This run uses the IHP SG13G2 PDK with a modified .lib file. The gates' delay, capacitance and power values were changed, so the results differ from those of the original IHP SG13G2. The other PDK files (.lef, .gds, wire RC) are unchanged.

<file path="config.mk">
export PLATFORM = ihp-sg13g2
export DESIGN_NAME = ring_decoder
export DESIGN_NICKNAME = d
export VERILOG_FILES = /design/src/rtl/ring_decoder.sv
export SDC_FILE = /design/constraint.sdc
export NUM_CORES = 1
export LEC_CHECK = 0
export BUFFER_PORTS_ARGS = -buffer_cell sg13g2_buf_2
export CAP_MARGIN = 20
export CORE_MARGIN = 18
export CORE_UTILIZATION = 60
export CTS_CLUSTER_DIAMETER = 150
export DETAILED_ROUTE_END_ITERATION = 10
export LIB_FILES = /design/modified/sg13g2_stdcell_typ_1p20V_25C.lib
export PLACE_DENSITY = 0.94
export SLEW_MARGIN = 10
export SYNTH_ARGS = -nofsm -noshare
export SYNTH_HDL_FRONTEND = slang
export SYNTH_SLANG_ARGS = --single-unit
</file>
<file path="constraint.sdc">
create_clock -name clk -period 2 [get_ports clk]
set_clock_uncertainty 0.1 [all_clocks]
set_input_delay 0.1 -clock clk [delete_from_list [all_inputs] [get_ports clk]]
set_output_delay 0.1 -clock clk [all_outputs]
set_load 0.03 [all_outputs]
</file>
<file path="src/rtl/ring_decoder.sv">
// Receive-side monitor for a one-hot ring-counter bus: encodes the phase position,
// tracks lock on the rotation sequence, flags bad steps and counts full revolutions.
//
// state    | meaning
// ---------+---------------------------------------------------------------
// S_HUNT   | no trusted history; waiting for any one-hot sample
// S_ACQ    | one-hot seen; counting consecutive good steps toward lock
// S_LOCKED | rotation confirmed; step and one-hot violations are reported
module ring_decoder #(
  parameter int N          = 6,
  parameter int LOCK_COUNT = 2,
  parameter int REV_W      = 8
) (
  input  logic                 clk,
  input  logic                 rst_n,
  input  logic                 ce,
  input  logic [N-1:0]         i,
  input  logic                 clr,
  output logic [$clog2(N)-1:0] index,
  output logic                 valid,
  output logic                 locked,
  output logic                 step_err,
  output logic                 onehot_err,
  output logic                 wrap,
  output logic [REV_W-1:0]     revs
);

  localparam int IDX_W = $clog2(N);
  localparam int CW    = $clog2(LOCK_COUNT + 1);

  typedef enum logic [1:0] {S_HUNT, S_ACQ, S_LOCKED} state_t;

  state_t            state_q, state_d;
  logic [CW-1:0]     cnt_q, cnt_d;
  logic [N-1:0]      p_q;
  logic [N-1:0]      rot;
  logic              oh;
  logic              step_ok;
  logic [IDX_W-1:0]  idx_enc;
  logic [REV_W-1:0]  revs_d;
  logic              step_err_d;
  logic              onehot_err_d;
  logic              wrap_d;

  // Clearing the lowest set bit leaves zero only for a single set bit.
  assign oh      = (i != '0) && ((i & (i - N'(1))) == '0);
  assign rot     = {p_q[N-2:0], p_q[N-1]};
  assign step_ok = oh && (i == rot);
  assign locked  = (state_q == S_LOCKED);

  always_comb begin
    idx_enc = '0;
    for (int k = 0; k < N; k++) begin
      if (i[k]) idx_enc = IDX_W'(k);
    end
  end

  always_comb begin
    state_d      = state_q;
    cnt_d        = cnt_q;
    revs_d       = revs;
    step_err_d   = 1'b0;
    onehot_err_d = 1'b0;
    wrap_d       = 1'b0;
    case (state_q)
      S_HUNT: begin
        if (oh) begin
          state_d = S_ACQ;
          cnt_d   = '0;
        end
      end
      S_ACQ: begin
        if (step_ok) begin
          if (cnt_q + CW'(1) == CW'(LOCK_COUNT)) state_d = S_LOCKED;
          else                                   cnt_d   = cnt_q + CW'(1);
        end else if (oh) begin
          cnt_d = '0;
        end else begin
          state_d      = S_HUNT;
          onehot_err_d = 1'b1;
        end
      end
      S_LOCKED: begin
        if (step_ok) begin
          if (i[0]) begin
            wrap_d = 1'b1;
            revs_d = revs + REV_W'(1);
          end
        end else if (oh) begin
          state_d    = S_ACQ;
          cnt_d      = '0;
          step_err_d = 1'b1;
        end else begin
          state_d      = S_HUNT;
          onehot_err_d = 1'b1;
        end
      end
      default: state_d = S_HUNT;
    endcase
    // Clear wins over a same-edge increment; the wrap pulse is still reported.
    if (clr) revs_d = '0;
  end

  always_ff @(posedge clk or negedge rst_n) begin
    if (!rst_n) begin
      state_q    <= S_HUNT;
      cnt_q      <= '0;
      p_q        <= '0;
      index      <= '0;
      valid      <= 1'b0;
      revs       <= '0;
      step_err   <= 1'b0;
      onehot_err <= 1'b0;
      wrap       <= 1'b0;
    end else if (ce) begin
      state_q    <= state_d;
      cnt_q      <= cnt_d;
      p_q        <= i;
      index      <= oh ? idx_enc : '0;
      valid      <= oh;
      revs       <= revs_d;
      step_err   <= step_err_d;
      onehot_err <= onehot_err_d;
      wrap       <= wrap_d;
    end else begin
      step_err   <= 1'b0;
      onehot_err <= 1'b0;
      wrap       <= 1'b0;
    end
  end

endmodule

</file>
<file path="ihp-sg13g2_excerpts/config.mk">
# From ihp-sg13g2/config.mk (excerpt)
# A value set with ?= is a default, which the design's own settings replace.
export DONT_USE_CELLS += \
sg13g2_lgcp_1 \
sg13g2_sighold \
sg13g2_slgcp_1 \
sg13g2_dfrbp_2
export IO_PLACER_V ?= Metal2
export IO_PLACER_H ?= Metal3
export CORE_MARGIN ?= 17.5
export PLACE_DENSITY ?= 0.65
export MIN_ROUTING_LAYER    ?= Metal2
export MAX_ROUTING_LAYER    ?= Metal5
</file>
<file path="ihp-sg13g2_excerpts/tech.lef">
# From ihp-sg13g2/lef/sg13g2_tech.lef (excerpt)
LAYER Metal2
  TYPE ROUTING ;
  DIRECTION VERTICAL ;
  PITCH 0.48 ;
  WIDTH 0.20 ;
END Metal2
LAYER Metal3
  TYPE ROUTING ;
  DIRECTION HORIZONTAL ;
  PITCH 0.42 ;
  WIDTH 0.20 ;
END Metal3
LAYER Metal4
  TYPE ROUTING ;
  DIRECTION VERTICAL ;
  PITCH 0.48 ;
  WIDTH 0.20 ;
END Metal4
LAYER Metal5
  TYPE ROUTING ;
  DIRECTION HORIZONTAL ;
  PITCH 0.42 ;
  WIDTH 0.20 ;
END Metal5
# From ihp-sg13g2/lef/sg13g2_stdcell.lef (excerpt)
SITE CoreSite
  CLASS CORE ;
  SIZE 0.48 BY 3.78 ;
END CoreSite
</file>
<file path="ihp-sg13g2_excerpts/setRC.tcl">
# From ihp-sg13g2/setRC.tcl (excerpt)
# kohm/um and pF/um, for estimates until the routed wires are extracted.
set_layer_rc -layer Metal2 -resistance 2.53519E-03 -capacitance 1.69121E-04
set_layer_rc -layer Metal3 -resistance 1.54329E-03 -capacitance 1.82832E-04
set_layer_rc -layer Metal4 -resistance 6.31424E-04 -capacitance 1.66454E-04
set_layer_rc -layer Metal5 -resistance 6.84051E-04 -capacitance 8.57431E-05
set_wire_rc -signal -resistance 2.07259E-03 -capacitance 1.73072E-04
set_wire_rc -clock -resistance 2.48603E-03 -capacitance 1.44812E-04
</file>
<file path="ihp-sg13g2_excerpts/modified/cells.lib">
/* modified .lib (not the original values) */
/* Excerpt of the modified library that the flow read. It holds, for a selection of cell families,
   the type with the most total area after synthesis of run 1. Some cells of the worst setup path
   after layout of run 1 are included. Delay tables are given for some arcs of that path, cut to the
   rows and columns near its slews and loads. Further tables are examples, with their first few
   index points only. Other cells, attributes and tables are omitted. */
/* /design/modified/sg13g2_stdcell_typ_1p20V_25C.lib (modified) */
library (sg13g2_stdcell_typ_1p20V_25C) {
  delay_model : table_lookup;
  capacitive_load_unit (1,pf);
  leakage_power_unit : "1pW";
  time_unit : "1ns";
  voltage_unit : "1V";
  input_threshold_pct_fall : 50;
  input_threshold_pct_rise : 50;
  nom_voltage : 1.2;
  output_threshold_pct_fall : 50;
  output_threshold_pct_rise : 50;
  slew_lower_threshold_pct_fall : 20;
  slew_lower_threshold_pct_rise : 20;
  slew_upper_threshold_pct_fall : 80;
  slew_upper_threshold_pct_rise : 80;
  power_lut_template (POWER_7x7ds1) {
    variable_1 : input_transition_time;
    variable_2 : total_output_net_capacitance;
  }
  lu_table_template (TIMING_DELAY_7x7ds1) {
    variable_1 : input_net_transition;
    variable_2 : total_output_net_capacitance;
  }
  power_lut_template (passive_POWER_7x1ds1) {
    variable_1 : input_transition_time;
  }
  cell (sg13g2_a21oi_1) {
    area : 9.072;
    pin (Y) {
      direction : "output";
      function : "!((A1*A2)+B1)";
      timing () {
        related_pin : "A2";
        timing_sense : negative_unate;
        timing_type : combinational;
        cell_rise (TIMING_DELAY_7x7ds1) {
          index_1 ("0.0966, 0.174, 0.3294");
          index_2 ("0.001, 0.0234, 0.039");
          values ( \
            "0.0714871, 0.188888, 0.266707", \
            "0.086117, 0.212829, 0.291398", \
            "0.10523, 0.255039, 0.33869" \
          );
        }
      }
    }
    pin (A1) {
      direction : "input";
      capacitance : 0.00286322;
      rise_capacitance : 0.00283662;
      fall_capacitance : 0.00288982;
    }
    pin (A2) {
      direction : "input";
      capacitance : 0.00289702;
      rise_capacitance : 0.00294103;
      fall_capacitance : 0.002853;
    }
    pin (B1) {
      direction : "input";
      capacitance : 0.00273438;
      rise_capacitance : 0.00280136;
      fall_capacitance : 0.0026674;
    }
  }
  cell (sg13g2_a221oi_1) {
    area : 14.5152;
    cell_leakage_power : 107.342;
    pin (Y) {
      direction : "output";
      function : "!((A1*A2)+(B1*B2)+C1)";
    }
    pin (A1) {
      direction : "input";
      capacitance : 0.00281822;
      rise_capacitance : 0.00279419;
      fall_capacitance : 0.00284226;
    }
    pin (A2) {
      direction : "input";
      capacitance : 0.00285235;
      rise_capacitance : 0.00289822;
      fall_capacitance : 0.00280648;
    }
    pin (B1) {
      direction : "input";
      capacitance : 0.0027783;
      rise_capacitance : 0.0027704;
      fall_capacitance : 0.00278621;
    }
    pin (B2) {
      direction : "input";
      capacitance : 0.00286956;
      rise_capacitance : 0.00293099;
      fall_capacitance : 0.00280814;
    }
    pin (C1) {
      direction : "input";
      capacitance : 0.0027131;
      rise_capacitance : 0.0027867;
      fall_capacitance : 0.00263951;
    }
  }
  cell (sg13g2_and2_1) {
    area : 9.072;
    cell_leakage_power : 132.106;
    pin (X) {
      direction : "output";
      function : "(A*B)";
      timing () {
        related_pin : "A";
        timing_sense : positive_unate;
        timing_type : combinational;
        cell_rise (TIMING_DELAY_7x7ds1) {
          index_1 ("0.0186, 0.0966, 0.174");
          index_2 ("0.001, 0.0234");
          values ( \
            "0.079557, 0.162098", \
            "0.118185, 0.201894", \
            "0.143533, 0.228234" \
          );
        }
      }
    }
    pin (A) {
      direction : "input";
      capacitance : 0.0019832;
      rise_capacitance : 0.00198461;
      fall_capacitance : 0.00198178;
    }
    pin (B) {
      direction : "input";
      capacitance : 0.00197817;
      rise_capacitance : 0.00201981;
      fall_capacitance : 0.00193654;
    }
  }
  cell (sg13g2_buf_1) {
    area : 7.2576;
    cell_leakage_power : 99.2853;
    pin (X) {
      direction : "output";
      function : "A";
      timing () {
        related_pin : "A";
        timing_sense : positive_unate;
        timing_type : combinational;
        cell_fall (TIMING_DELAY_7x7ds1) {
          index_1 ("0.174, 0.3294");
          index_2 ("0.001, 0.0234, 0.039, 0.0648");
          values ( \
            "0.105421, 0.163464, 0.198522, 0.256115", \
            "0.132725, 0.194589, 0.229552, 0.287209" \
          );
        }
      }
    }
    pin (A) {
      direction : "input";
      capacitance : 0.00208232;
      rise_capacitance : 0.00210931;
      fall_capacitance : 0.00205533;
    }
  }
  cell (sg13g2_dfrbpq_1) {
    area : 48.9888;
    cell_leakage_power : 326.73;
    pin (Q) {
      direction : "output";
      function : "IQ";
      timing () {
        related_pin : "CLK";
        timing_sense : non_unate;
        timing_type : rising_edge;
        cell_rise (TIMING_DELAY_7x7ds1) {
          index_1 ("0.0186, 0.0966, 0.174");
          index_2 ("0.001, 0.0234");
          values ( \
            "0.154749, 0.21934", \
            "0.191944, 0.257105", \
            "0.217356, 0.282398" \
          );
        }
      }
    }
    pin (CLK) {
      direction : "input";
      capacitance : 0.00285277;
      rise_capacitance : 0.00305843;
      fall_capacitance : 0.00261283;
      internal_power () {
        rise_power (passive_POWER_7x1ds1) {
          index_1 ("0.0186, 0.0966");
          values ( \
            "0.0157969, 0.0152445" \
          );
        }
      }
    }
    pin (D) {
      direction : "input";
      capacitance : 0.00146221;
      rise_capacitance : 0.00145182;
      fall_capacitance : 0.00147261;
    }
    pin (RESET_B) {
      direction : "input";
      capacitance : 0.00523926;
      rise_capacitance : 0.00524949;
      fall_capacitance : 0.00523073;
    }
    ff (IQ,IQN) {
      clear : "RESET_B'";
      clocked_on : "CLK";
      next_state : "D";
    }
  }
  cell (sg13g2_inv_1) {
    area : 5.4432;
    cell_leakage_power : 55.4428;
    pin (Y) {
      direction : "output";
      function : "!(A)";
      timing () {
        related_pin : "A";
        timing_sense : negative_unate;
        timing_type : combinational;
        cell_rise (TIMING_DELAY_7x7ds1) {
          index_1 ("0.0186, 0.0966, 0.174");
          index_2 ("0.001, 0.0234, 0.039");
          values ( \
            "0.0141896, 0.0585789, 0.0884145", \
            "0.027485, 0.0878915, 0.118916", \
            "0.0341269, 0.111111, 0.145754" \
          );
        }
      }
    }
    pin (A) {
      direction : "input";
      capacitance : 0.00266673;
      rise_capacitance : 0.00271486;
      fall_capacitance : 0.00261861;
    }
  }
  cell (sg13g2_mux2_1) {
    area : 18.144;
    cell_leakage_power : 167.511;
    pin (X) {
      direction : "output";
      function : "(!S*A0)+(S*A1)";
      timing () {
        related_pin : "A0";
        timing_sense : positive_unate;
        timing_type : combinational;
        cell_rise (TIMING_DELAY_7x7ds1) {
          index_1 ("0.0186, 0.0966");
          index_2 ("0.001, 0.0234, 0.039");
          values ( \
            "0.0676534, 0.128128, 0.16614", \
            "0.0980647, 0.158824, 0.196918" \
          );
        }
      }
      internal_power () {
        related_pin : "S";
        rise_power (POWER_7x7ds1) {
          index_1 ("0.0186, 0.0966");
          index_2 ("0.001, 0.0234");
          values ( \
            "0.0121629, 0.0126729", \
            "0.0120405, 0.0125246" \
          );
        }
      }
    }
    pin (A0) {
      direction : "input";
      capacitance : 0.00255811;
      rise_capacitance : 0.00259717;
      fall_capacitance : 0.00251903;
    }
    pin (A1) {
      direction : "input";
      capacitance : 0.00265384;
      rise_capacitance : 0.00269275;
      fall_capacitance : 0.00261493;
    }
    pin (S) {
      direction : "input";
      capacitance : 0.00464629;
      rise_capacitance : 0.00468886;
      fall_capacitance : 0.00460371;
    }
  }
  cell (sg13g2_nand2_1) {
    area : 7.2576;
    cell_leakage_power : 41.4353;
    pin (Y) {
      direction : "output";
      function : "!(A*B)";
      timing () {
        related_pin : "A";
        timing_sense : negative_unate;
        timing_type : combinational;
        cell_fall (TIMING_DELAY_7x7ds1) {
          index_1 ("0.0966, 0.174");
          index_2 ("0.001, 0.0234, 0.039");
          values ( \
            "0.0619295, 0.193751, 0.269307", \
            "0.0769541, 0.235402, 0.316122" \
          );
        }
      }
    }
    pin (A) {
      direction : "input";
      capacitance : 0.00259734;
      rise_capacitance : 0.00263488;
      fall_capacitance : 0.0025598;
    }
    pin (B) {
      direction : "input";
      capacitance : 0.00268031;
      rise_capacitance : 0.00278643;
      fall_capacitance : 0.00257418;
    }
  }
  cell (sg13g2_nor2_1) {
    area : 7.2576;
    cell_leakage_power : 45.6079;
    pin (Y) {
      direction : "output";
      function : "!(A+B)";
      timing () {
        related_pin : "A";
        timing_sense : negative_unate;
        timing_type : combinational;
        cell_rise (TIMING_DELAY_7x7ds1) {
          index_1 ("0.0186, 0.0966, 0.174");
          index_2 ("0.001, 0.0234, 0.039");
          values ( \
            "0.0352362, 0.14525, 0.220665", \
            "0.0551129, 0.171394, 0.247062", \
            "0.0659131, 0.194205, 0.270838" \
          );
        }
      }
    }
    pin (A) {
      direction : "input";
      capacitance : 0.00304068;
      rise_capacitance : 0.00301218;
      fall_capacitance : 0.00306918;
    }
    pin (B) {
      direction : "input";
      capacitance : 0.00291906;
      rise_capacitance : 0.00299277;
      fall_capacitance : 0.00284534;
    }
  }
  cell (sg13g2_o21ai_1) {
    area : 9.072;
    cell_leakage_power : 75.984;
    pin (Y) {
      direction : "output";
      function : "!((A1+A2)*B1)";
      timing () {
        related_pin : "A2";
        timing_sense : negative_unate;
        timing_type : combinational;
        cell_fall (TIMING_DELAY_7x7ds1) {
          index_1 ("0.0966, 0.174");
          index_2 ("0.001, 0.0234, 0.039, 0.0648");
          values ( \
            "0.078207, 0.210926, 0.292196, 0.425233", \
            "0.0940891, 0.247065, 0.332187, 0.466919" \
          );
        }
      }
      internal_power () {
        related_pin : "B1";
        rise_power (POWER_7x7ds1) {
          index_1 ("0.0186, 0.0966, 0.174");
          index_2 ("0.001, 0.0234, 0.039");
          values ( \
            "0.00195054, 0.00254204, 0.00253326", \
            "0.0017739, 0.00227019, 0.00231508", \
            "0.00194467, 0.00210359, 0.00226063" \
          );
        }
      }
    }
    pin (A1) {
      direction : "input";
      capacitance : 0.0028321;
      rise_capacitance : 0.00290991;
      fall_capacitance : 0.00275429;
    }
    pin (A2) {
      direction : "input";
      capacitance : 0.0028061;
      rise_capacitance : 0.00296313;
      fall_capacitance : 0.00264907;
    }
    pin (B1) {
      direction : "input";
      capacitance : 0.00269609;
      rise_capacitance : 0.00277168;
      fall_capacitance : 0.0026205;
    }
  }
  cell (sg13g2_or4_1) {
    area : 14.5152;
    cell_leakage_power : 71.9832;
    pin (X) {
      direction : "output";
      function : "(A+B+C+D)";
      timing () {
        related_pin : "B";
        timing_sense : positive_unate;
        timing_type : combinational;
        cell_fall (TIMING_DELAY_7x7ds1) {
          index_1 ("0.0186, 0.0966, 0.174");
          index_2 ("0.001, 0.0234");
          values ( \
            "0.226656, 0.335322", \
            "0.259814, 0.368676", \
            "0.284571, 0.394196" \
          );
        }
      }
    }
    pin (A) {
      direction : "input";
      capacitance : 0.0020444;
      rise_capacitance : 0.00205481;
      fall_capacitance : 0.002034;
    }
    pin (B) {
      direction : "input";
      capacitance : 0.00197275;
      rise_capacitance : 0.00200048;
      fall_capacitance : 0.00194503;
    }
    pin (C) {
      direction : "input";
      capacitance : 0.00194687;
      rise_capacitance : 0.00198714;
      fall_capacitance : 0.0019066;
    }
    pin (D) {
      direction : "input";
      capacitance : 0.00188201;
      rise_capacitance : 0.00196439;
      fall_capacitance : 0.00179963;
    }
  }
  cell (sg13g2_xnor2_1) {
    area : 14.5152;
    cell_leakage_power : 179.186;
    pin (Y) {
      direction : "output";
      function : "!(A^B)";
      timing () {
        related_pin : "A";
        timing_sense : non_unate;
        timing_type : combinational;
        cell_rise (TIMING_DELAY_7x7ds1) {
          index_1 ("0.0186, 0.0966");
          index_2 ("0.001, 0.0234");
          values ( \
            "0.042429, 0.145404", \
            "0.0639115, 0.170495" \
          );
        }
      }
    }
    pin (A) {
      direction : "input";
      capacitance : 0.00416012;
      rise_capacitance : 0.00418469;
      fall_capacitance : 0.00413556;
    }
    pin (B) {
      direction : "input";
      capacitance : 0.00376535;
      rise_capacitance : 0.00378111;
      fall_capacitance : 0.00374959;
    }
  }
}
</file>
(results with the modified .lib)
=== Word-level counts from Yosys, hierarchy flattened ===
Index checks and enable logic that the tools add are counted.

* Flip-flop bits (word level): 25
* Input port bits: 10
* Output and inout port bits: 16

* $add $sub $neg: 3
* Eq/ne operators: 9
* Mux-type cells: 34
* Bitwise gates (word level): 1
* Reductions and logical operators: 13

{| class="wikitable"
|+ Operators by type and width
! operator !! count
|-
| 2-to-1 mux 8 bit || 4
|-
| 2-to-1 mux 2 bit || 10
|-
| 2-to-1 mux 1 bit || 14
|-
| 2-to-1 mux 3 bit || 4
|-
| one-hot mux 2 bit (3 select lines) || 2
|-
| != test 3 bit (second input constant) || 3
|-
| adder 8 x 1 -> 8 bit (second input constant) || 1
|-
| AND reduction 4 bit || 2
|-
| AND 6 bit || 1
|-
| == test 6 bit || 1
|-
| zero test 6 bit || 1
|-
| nonzero test 2 bit || 3
|-
| nonzero test 6 bit || 1
|-
| subtractor 6 x 1 -> 6 bit (second input constant) || 1
|-
| AND reduction 5 bit || 1
|-
| == test 2 bit (second input constant) || 2
|-
| != test 2 bit (second input constant) || 2
|-
| nonzero test 3 bit || 1
|-
| adder 2 x 1 -> 2 bit (second input constant) || 1
|-
| == test 2 x 1 -> 1 bit (second input constant) || 1
|-
| logical AND 1 bit || 2
|-
| zero test 2 bit || 1
|-
| OR reduction 2 bit || 1
|}

=== Depth between registers and ports, before layout ===
Gate-level depths: netlist of run 1.

* Depth in word-level cells: 8
* Mapped depth: 7

=== Worst setup path before layout of run 1 ===
OpenSTA, ideal clock, no wires.

* Path type: register -> register
* Start: register revs[0]
* End: register revs[7]
* Library setup time: 131 ps
* Data arrival time: 1167 ps
* Setup slack: 601 ps
* Cell stages (with the launch flop): 7
* Period minus slack after synthesis: 1399 ps
* Cells stage by stage: dfrbpq_1 and4_1 and2_1 and2_1 nand4_1 or4_1 o21ai_1

* Cells in the longest elaborated chain, start to end: 5

{| class="wikitable"
|+ RTL lines
! what !! line !! RTL
|-
| start, declared || 25 || <nowiki>output logic [REV_W-1:0] revs</nowiki>
|-
| start signal, assigned || 121 || <nowiki>revs <= revs_d;</nowiki>
|-
| adder 8 x 1 -> 8 bit || 87 || <nowiki>revs_d = revs + REV_W'(1);</nowiki>
|-
| 2-to-1 mux 8 bit || 85 || <nowiki>if (i[0]) begin</nowiki>
|-
| 2-to-1 mux 8 bit || 84 || <nowiki>if (step_ok) begin</nowiki>
|-
| 2-to-1 mux 8 bit || 65 || <nowiki>case (state_q)</nowiki>
|-
| 2-to-1 mux 8 bit || 101 || <nowiki>if (clr) revs_d = '0;</nowiki>
|}

No other way between the ends. The select of a mux whose other input is x is not followed.
A chain may end at the register's enable or synchronous reset.

=== Worst setup path in the final report of run 1 ===
* Start: input i[4]
* End: register revs[7]

* Cells in the longest elaborated chain, start to end: 7
* Elaborated cells between the ends (all ways): 9

{| class="wikitable"
|+ RTL lines
! what !! line !! RTL
|-
| start, declared || 17 || <nowiki>input logic [N-1:0] i,</nowiki>
|-
| subtractor 6 x 1 -> 6 bit || 46 || <nowiki>assign oh = (i != '0) && ((i & (i - N'(1))) == '0);</nowiki>
|-
| AND 6 bit || 46 ||
|-
| zero test 6 bit || 46 ||
|-
| logical AND 1 bit || 46 ||
|-
| logical AND 1 bit * || 48 || <nowiki>assign step_ok = oh && (i == rot);</nowiki>
|-
| nonzero test 2 bit (no line) * || -- ||
|-
| AND reduction 4 bit (no line) * || -- ||
|}

Every way passes the cells marked *; elsewhere a longest branch is shown, timed or not.

=== The excerpt's cells in the synthesized netlist of run 1 ===
{| class="wikitable"
|+ Instances and area
! cell !! count !! total area (µm²)
|-
| dfrbpq_1 || 25 || 1224.7
|-
| mux2_1 || 9 || 163.3
|-
| o21ai_1 || 13 || 117.9
|-
| nor2_1 || 16 || 116.1
|-
| xnor2_1 || 7 || 101.6
|-
| nand2_1 || 12 || 87.1
|-
| or4_1 || 6 || 87.1
|-
| inv_1 || 9 || 49.0
|-
| a221oi_1 || 3 || 43.5
|-
| buf_1 || 6 || 43.5
|-
| and2_1 || 4 || 36.3
|-
| a21oi_1 || 3 || 27.2
|-
| types not in the excerpt (16) || 37 || 411.8
|-
| all cells || 150 || 2509.2
|}

=== Slew, load and delay along the final worst setup path of run 1 ===
Loads are pin plus wire capacitance. Wire resistance can move a delay away from a plain table lookup.

* Path type: input -> register
* Arrival at the input port: 0.1000 ns

{| class="wikitable"
|+ Arc by arc
! cell !! arc !! transitions !! input wire delay (ns) !! input transition (ns) !! load (pF) !! arc delay (ns)
|-
| dlygate4sd3_1 || A to X || fall to fall || 0.0000 || 0.0001 || 0.0044 || 0.3607
|-
| buf_2 || A to X || fall to fall || 0.0000 || 0.0409 || 0.0279 || 0.1076
|-
| nor2_1 || A to Y || fall to rise || 0.0003 || 0.0548 || 0.0183 || 0.1317
|-
| nand2_1 || A to Y || rise to fall || 0.0001 || 0.1405 || 0.0146 || 0.1593
|-
| a21oi_1 || A2 to Y || fall to rise || 0.0002 || 0.1310 || 0.0138 || 0.1475
|-
| o21ai_1 || A2 to Y || rise to fall || 0.0002 || 0.1226 || 0.0247 || 0.2296
|-
| buf_1 || A to X || fall to fall || 0.0002 || 0.1996 || 0.0266 || 0.1754
|-
| or4_1 || B to X || fall to fall || 0.0003 || 0.0899 || 0.0036 || 0.2697
|-
| o21ai_1 || B1 to Y || fall to rise || 0.0000 || 0.0553 || 0.0030 || 0.0566
|}

* Data arrival time: 1.7393 ns
* Required time: 1.9760 ns
* Setup slack: 0.2367 ns

(results with the modified .lib)
==> qor.csv, run 1 <==
metric,value,unit
status,completed,
Sequential cell area,0.00122,mm²
Die H,101,µm
gpl congestion,0.489,
post-synth top area share,48.8,%
HP Start,clr,
Setup TNS,0,ns
R2R cell count,6,
Clock Pin Slew Worst Setup and Hold Paths,0.07,ns
HPWL after DPL,3.52,mm
Finished Cell Area,0.00293,mm²
synth cell count leaders,"dfrbpq_1 (25), nor2_1 (16), o21ai_1 (13), nand2_1 (12)",
Area growth syn-to-layout,16.6,%
Syn. warnings,1,
Worst Hold Endpoint,revs[6],
Num CTS Buffers,5,
post-synthesis sequential area ratio,48.8,%
worst hold-check path type,in2reg,
largest cells by area after synthesis,"dfrbpq_1 (49%), mux2_1 (6.5%), o21ai_1 (4.7%)",
Core ar.,0.00389,mm²
Yosys reg bits,25,
TritonCTS clock tree,done,
mean post-synth cell area,16.7,µm²
max-fanout violation count,0,
most frequent cell after synthesis,dfrbpq_1,
R2R setup slack,0.41,ns
Max Cap Viol,0,
# diodes,0,
die width,101,µm
Tcrit/Tclk final,88.2,%
kind of critical path,in2reg,
top_reg_cell synth,dfrbpq_1,
largest net degree at the start of global routing,9,
global-route wire length before repair,7.60,mm
DIE AREA,0.0101,mm²
Syn Nets,160,
H-tree depth,2,
Slew @ Worst Pin,0.398,ns
worst r2r src,p_q[1],
Max-slew headroom,84.1,%
Power Dens Cells,447,mW/mm²
setup bufs post-CTS,0,
drt first pass iters,4,
DRT antenna net count,0,
post-placement cell area,0.00275,mm²
Pleak,45.2,nW
Metal2 global-route usage,18.8,%
multi-input logic area,0.00119,mm²
tap cells,0,
min cycle time layout,1.76,ns
Final setup viols,0,
WL Metal4,369,µm
# DRC,0,
Syn Std Cell Area,0.00251,mm²
"area leader, netlist",dfrbpq_1,
initial antenna violation count,0,
share of cells above drive strength 1,17.2,%
crit start category,input pin,
fmax,567,MHz
final hold violation count,0,
CTS resizes,0,
vias in the first global route,1251,
Slew Limit Fails,0,
routing usage on Metal3,9.64,%
"Req. time, crit path",1.98,ns
DR WL Metal3,1.98,mm
GR Layer Usage Metal4,0.990,%
worst vdd ir,2.29,mV
GRT Resource Usage Total,7.03,%
drt wl/cell,25.3,µm
"Hold-fix buffers, CTS",3,
kind of end point of the critical path,flop,
Worst Hold Depth,3,
Synth Instances,150,
Via density,6.68,
# nets final,201,
via count,1282,
clock buffer depth,2,
row cnt,16,
Metal2 WL,2.51,mm
Fillers,172,
IO Port Bufs,25,
CTS Sinks,25,
distinct cell type count after synthesis,28,
root buffer cell,buf_2,
number of I/O pins,26,
GR peak layer,Metal2,
FF-to-FF End,revs[4],
Initial Util,64.5,%
unrepaired setup endpoints after global routing,no,
CP arrival,1.74,ns
CP max FO,7,
worst skew pair latency,0.22,ns
DR iter-0 viols,202,
total grt overflow,0,
Routed WL,4.86,mm
==> cell type report <==
| cell class | count | share of cell area (%) |
|---|---|---|
| inverters | 9 | 1.67 |
| flip-flops and latches | 25 | 41.8 |
| repair buffers | 40 | 13.6 |
| clock inverters | 3 | 0.558 |
| clock buffers | 5 | 1.55 |
| multi-input cells | 110 | 40.7 |
==> flip-flops by register name (all words and copies together) (netlist names), 2 cells and up <==
| signal | count |
|---|---|
| cnt_q | 2 |
| p_q | 6 |
| index | 3 |
| state_q | 2 |
| revs | 8 |
==> cell families after synthesis <==
group,share of synthesized area (%)
and+or+nand+nor,25.6
xor gates and xnor gates,5.21
buffers and inverters,3.69
DFF,48.8
muxes,7.30
AOI/OAI and AO/OA,9.40
==> layer usage <==
layer,vias up,share of wire (%)
Metal5,-,0
Metal4,0,7.6
Metal3,64,41
Metal2,586,52
Metal1,632,-
==> through the flow <==
step	total power (W)	utilization [%]	hold slack, ns	cells	worst slack, ns
after floorplan	0.00109	-	0.0960	150	0.601
after global placement	0.00112	70.7	0.153	177	0.548
after detailed placement	0.00113	70.7	0.164	177	0.467
after CTS	0.00130	73.6	0.00152	188	0.321
after global routing	0.00134	75.2	0.0304	192	0.122
final	0.00131	75.2	0.0373	192	0.237
==> worst max-delay path: stages <==
cell	delay, ns
dlygate4sd3_1	0.36
buf_2	0.11
nor2_1	0.13
nand2_1	0.16
a21oi_1	0.15
o21ai_1	0.23
buf_1	0.18
or4_1	0.27
o21ai_1	0.06
==> report_power, final <==
group	switching [W]	internal [W]
Combinational	0.0000523	0.0000634
Clock	0.000108	0.0000781
Sequential	0.00000931	0.000996
Total	0.000170	0.00114
==> placed cells by master (no fill, tap or decap), drive strengths merged, types with 2 or more instances in the layout <==
cell,n
a22oi,2
a21o,2
nand2b,2
dlygate4sd3,7
or2,2
a21oi,3
nor3,6
xor2,2
nand4,8
dfrbpq,25
nor2b,3
mux2,10
o21ai,13
nand2,12
or4,6
and2,4
nor4,4
inv,12
buf,38
nor2,17
xnor2,7
a221oi,3
==> how the worst max path moves through the flow <==
stage | from | endpoint | slack, ns | cells past startpoint
after floorplan | revs[0] | revs[7] | 0.60 | 6
after global placement | i[5] | revs[4] | 0.55 | 7
after detailed placement | i[2] | revs[4] | 0.47 | 7
after CTS | i[2] | revs[4] | 0.32 | 8
after global routing | i[4] | revs[7] | 0.12 | 9
final | i[4] | revs[7] | 0.24 | 9
Note: power is estimated with default switching activity, not from simulation.
==> run 2: changes to the inputs <==
RECOVER_POWER = 100   (was not set)
(results with the modified .lib)
==> qor.csv, run 2 (synthesis results as in run 1) <==
metric,value,unit,change
Max-slew headroom,86.1,%,+1.9 points
Pint,0.00113,W,-0.34%
Area growth syn-to-layout,14.5,%,
post-placement cell count,177,,unchanged
# diodes,0,,unchanged
Largest Register,revs,,
max-fanout violation count,0,,unchanged
"Req. time, crit path",1.97,ns,about the same
HPWL after DPL,3.52,mm,unchanged
worst skew pair latency,0.21,ns,about the same
biggest regs,"revs: 8 flops, p_q: 6 flops, index: 3 flops",,
CTS resizes,0,,unchanged
min cycle time layout,1.80,ns,+0.0399 ns
Slew @ Worst Pin,0.350,ns,-0.0486 ns
fmax,555,MHz,-2.2%
sequential power share,77.3,%,+0.4 points
root buffer cell,buf_2,,
Sequential cell area,0.00122,mm²,unchanged
slowest cell on the critical path,dlygate4sd3_1,,
drt first pass iters,4,,unchanged
Num CTS Buffers,5,,unchanged
Largest register FFs,8,,unchanged
final hold violation count,0,,unchanged
Layout Cells excl Fill,192,,unchanged
unrepaired setup endpoints after global routing,no,,
Final setup viols,0,,unchanged
total grt overflow,0,,unchanged
# nets final,201,,unchanged
worst hold-check path type,in2reg,,
TritonCTS clock tree,done,,
number of I/O pins,26,,unchanged
GRT Resource Usage Total,7.03,%,unchanged
DIE AREA,0.0101,mm²,unchanged
"worst slack, placed",0.467,ns,unchanged
Finished Cell Area,0.00287,mm²,-1.8%
DR iter-0 viols,169,,-16%
Pleak,44.7,nW,-1.1%
CP arrival,1.77,ns,+0.03 ns
via count,1301,,+1.5%
global-route wire length before repair,7.60,mm,unchanged
Via density,6.78,,+1.5%
IO Port Bufs,25,,unchanged
Combinational Power Share,8.5,%,-0.4 points
"commonest non-fill, non-tap cell in the layout",buf_1,,
Slew Limit Fails,0,,unchanged
Max Cap Viol,0,,unchanged
slowest cell delay on critical path,0.36,ns,about the same
CP Cell Sequence,dlygate4sd3_1 -> buf_1 -> nor2_1 -> nand2_1 -> a21oi_1 -> o21ai_1 -> buf_1 -> or4_1 -> o21ai_1,,
CP max FO,7,,unchanged
die width,101,µm,unchanged
drt wl/cell,25.2,µm,-0.45%
kind of critical path,in2reg,,
CP Buf/Inv Count,3,,unchanged
sw frac,12.8,%,-0.17 points
CTS Sinks,25,,unchanged
Fillers,184,,+7.0%
initial antenna violation count,0,,unchanged
DRT antenna net count,0,,unchanged
Power Dens Cells,452,mW/mm²,+1.3%
Psw,0.000167,W,-1.9%
clock power share,14.2,%,about the same
Core ar.,0.00389,mm²,unchanged
gpl congestion,0.489,,unchanged
status,completed,,
largest net degree at the start of global routing,9,,unchanged
H-tree depth,2,,unchanged
"delay-heaviest family, CP",buffers and inverters,,
post-placement cell area,0.00275,mm²,unchanged
# DRC,0,,unchanged
crit start category,input pin,,
Total Power,0.00130,W,-0.54%
worst setup margin,0.197,ns,-0.0399 ns
Setup TNS,0,ns,unchanged
Routed WL,4.83,mm,-0.45%
setup bufs post-CTS,0,,unchanged
row cnt,16,,unchanged
Tcrit/Tclk final,90.2,%,+2.0 points
share of cells above drive strength 1,4.17,%,-13 points
kind of end point of the critical path,flop,,
multi-input logic area,0.00118,mm²,-0.91%
"leading cell types in the layout, fill and taps excluded","buf_1 (31), dfrbpq_1 (25), nor2_1 (17), o21ai_1 (13)",,
Die H,101,µm,unchanged
worst vdd ir,2.60,mV,+13%
Clock Pin Slew Worst Setup and Hold Paths,0.07,ns,about the same
vias in the first global route,1251,,unchanged
tap cells,0,,unchanged
clock buffer depth,2,,unchanged
Initial Util,64.5,%,unchanged
run 2: cell types whose count changed in the layout (fill, tap and decap cells not counted):
cell,before,now
buf_1,8,31
buf_2,30,7
nor2_1,16,17
nor2_2,1,0
nor3_1,5,6
nor3_2,1,0
run 2: power by group through the flow:
stage / combinational [W] / sequential [W] / clock, W
after global placement: 0.0000978 / 0.00102 / 0
after CTS: 0.000107 / 0.00101 / 0.000189
after detailed placement: 0.000102 / 0.00103 / 0
final: 0.000111 / 0.00100 / 0.000184
after global routing: 0.000120 / 0.00100 / 0.000209
after floorplan: 0.0000625 / 0.00103 / 0
run 2: worst register-to-register path, stage delays in order, from the launching register on:
cell and delay [ns]:
dfrbpq_1 0.22, xnor2_1 0.08, nand4_1 0.31, nor3_1 0.21, nand4_1 0.23, or4_1 0.26
o21ai_1 0.06
run 2: area by class of cell:
type	count	share of cell area [%]
multi-input cells	110	41.1
inverters	9	1.70
flip-flops and latches	25	42.6
clock inverters	3	0.568
repair buffers	40	12.4
clock buffers	5	1.58
run 2: routing by layer:
layer	GRT usage, %	wire [µm]	up-vias
Metal1	-	-	633
Metal2	18.8	2430	589
Metal3	9.64	1950	73
Metal4	0.990	393	6
Metal5	0	51	-
run 2: metrics by stage:
stage | hold WS [ns] | utilization [%]
3_5_place_dp | 0.164 | 70.7
3_3_place_gp | 0.153 | 70.7
4_1_cts | 0.00152 | 73.6
6_report | 0.0490 | 73.9
5_1_grt | 0.0304 | 73.9
2_1_floorplan | 0.0960 | -
run 2: repair_timing:
| item | 4_1_cts | 5_1_grt |
|---|---|---|
| hold buffers | 3 | 4 |
| setup endpoints to repair | 0 | 0 |
| hold endpoints to repair | 5 | 4 |
run 2: final timing paths:
kind                          start        to  slack (ns)  cells after the start
max                            i[5]   revs[7]        0.20                      9
min                             clr   revs[6]        0.05                      3
max reg2reg                  p_q[1]   revs[4]        0.42                      6
min reg2reg                cnt_q[1]  cnt_q[1]        0.17                      2
max in group asynchronous     rst_n  cnt_q[0]        0.87                      4
min in group asynchronous     rst_n    p_q[4]        0.43                      2
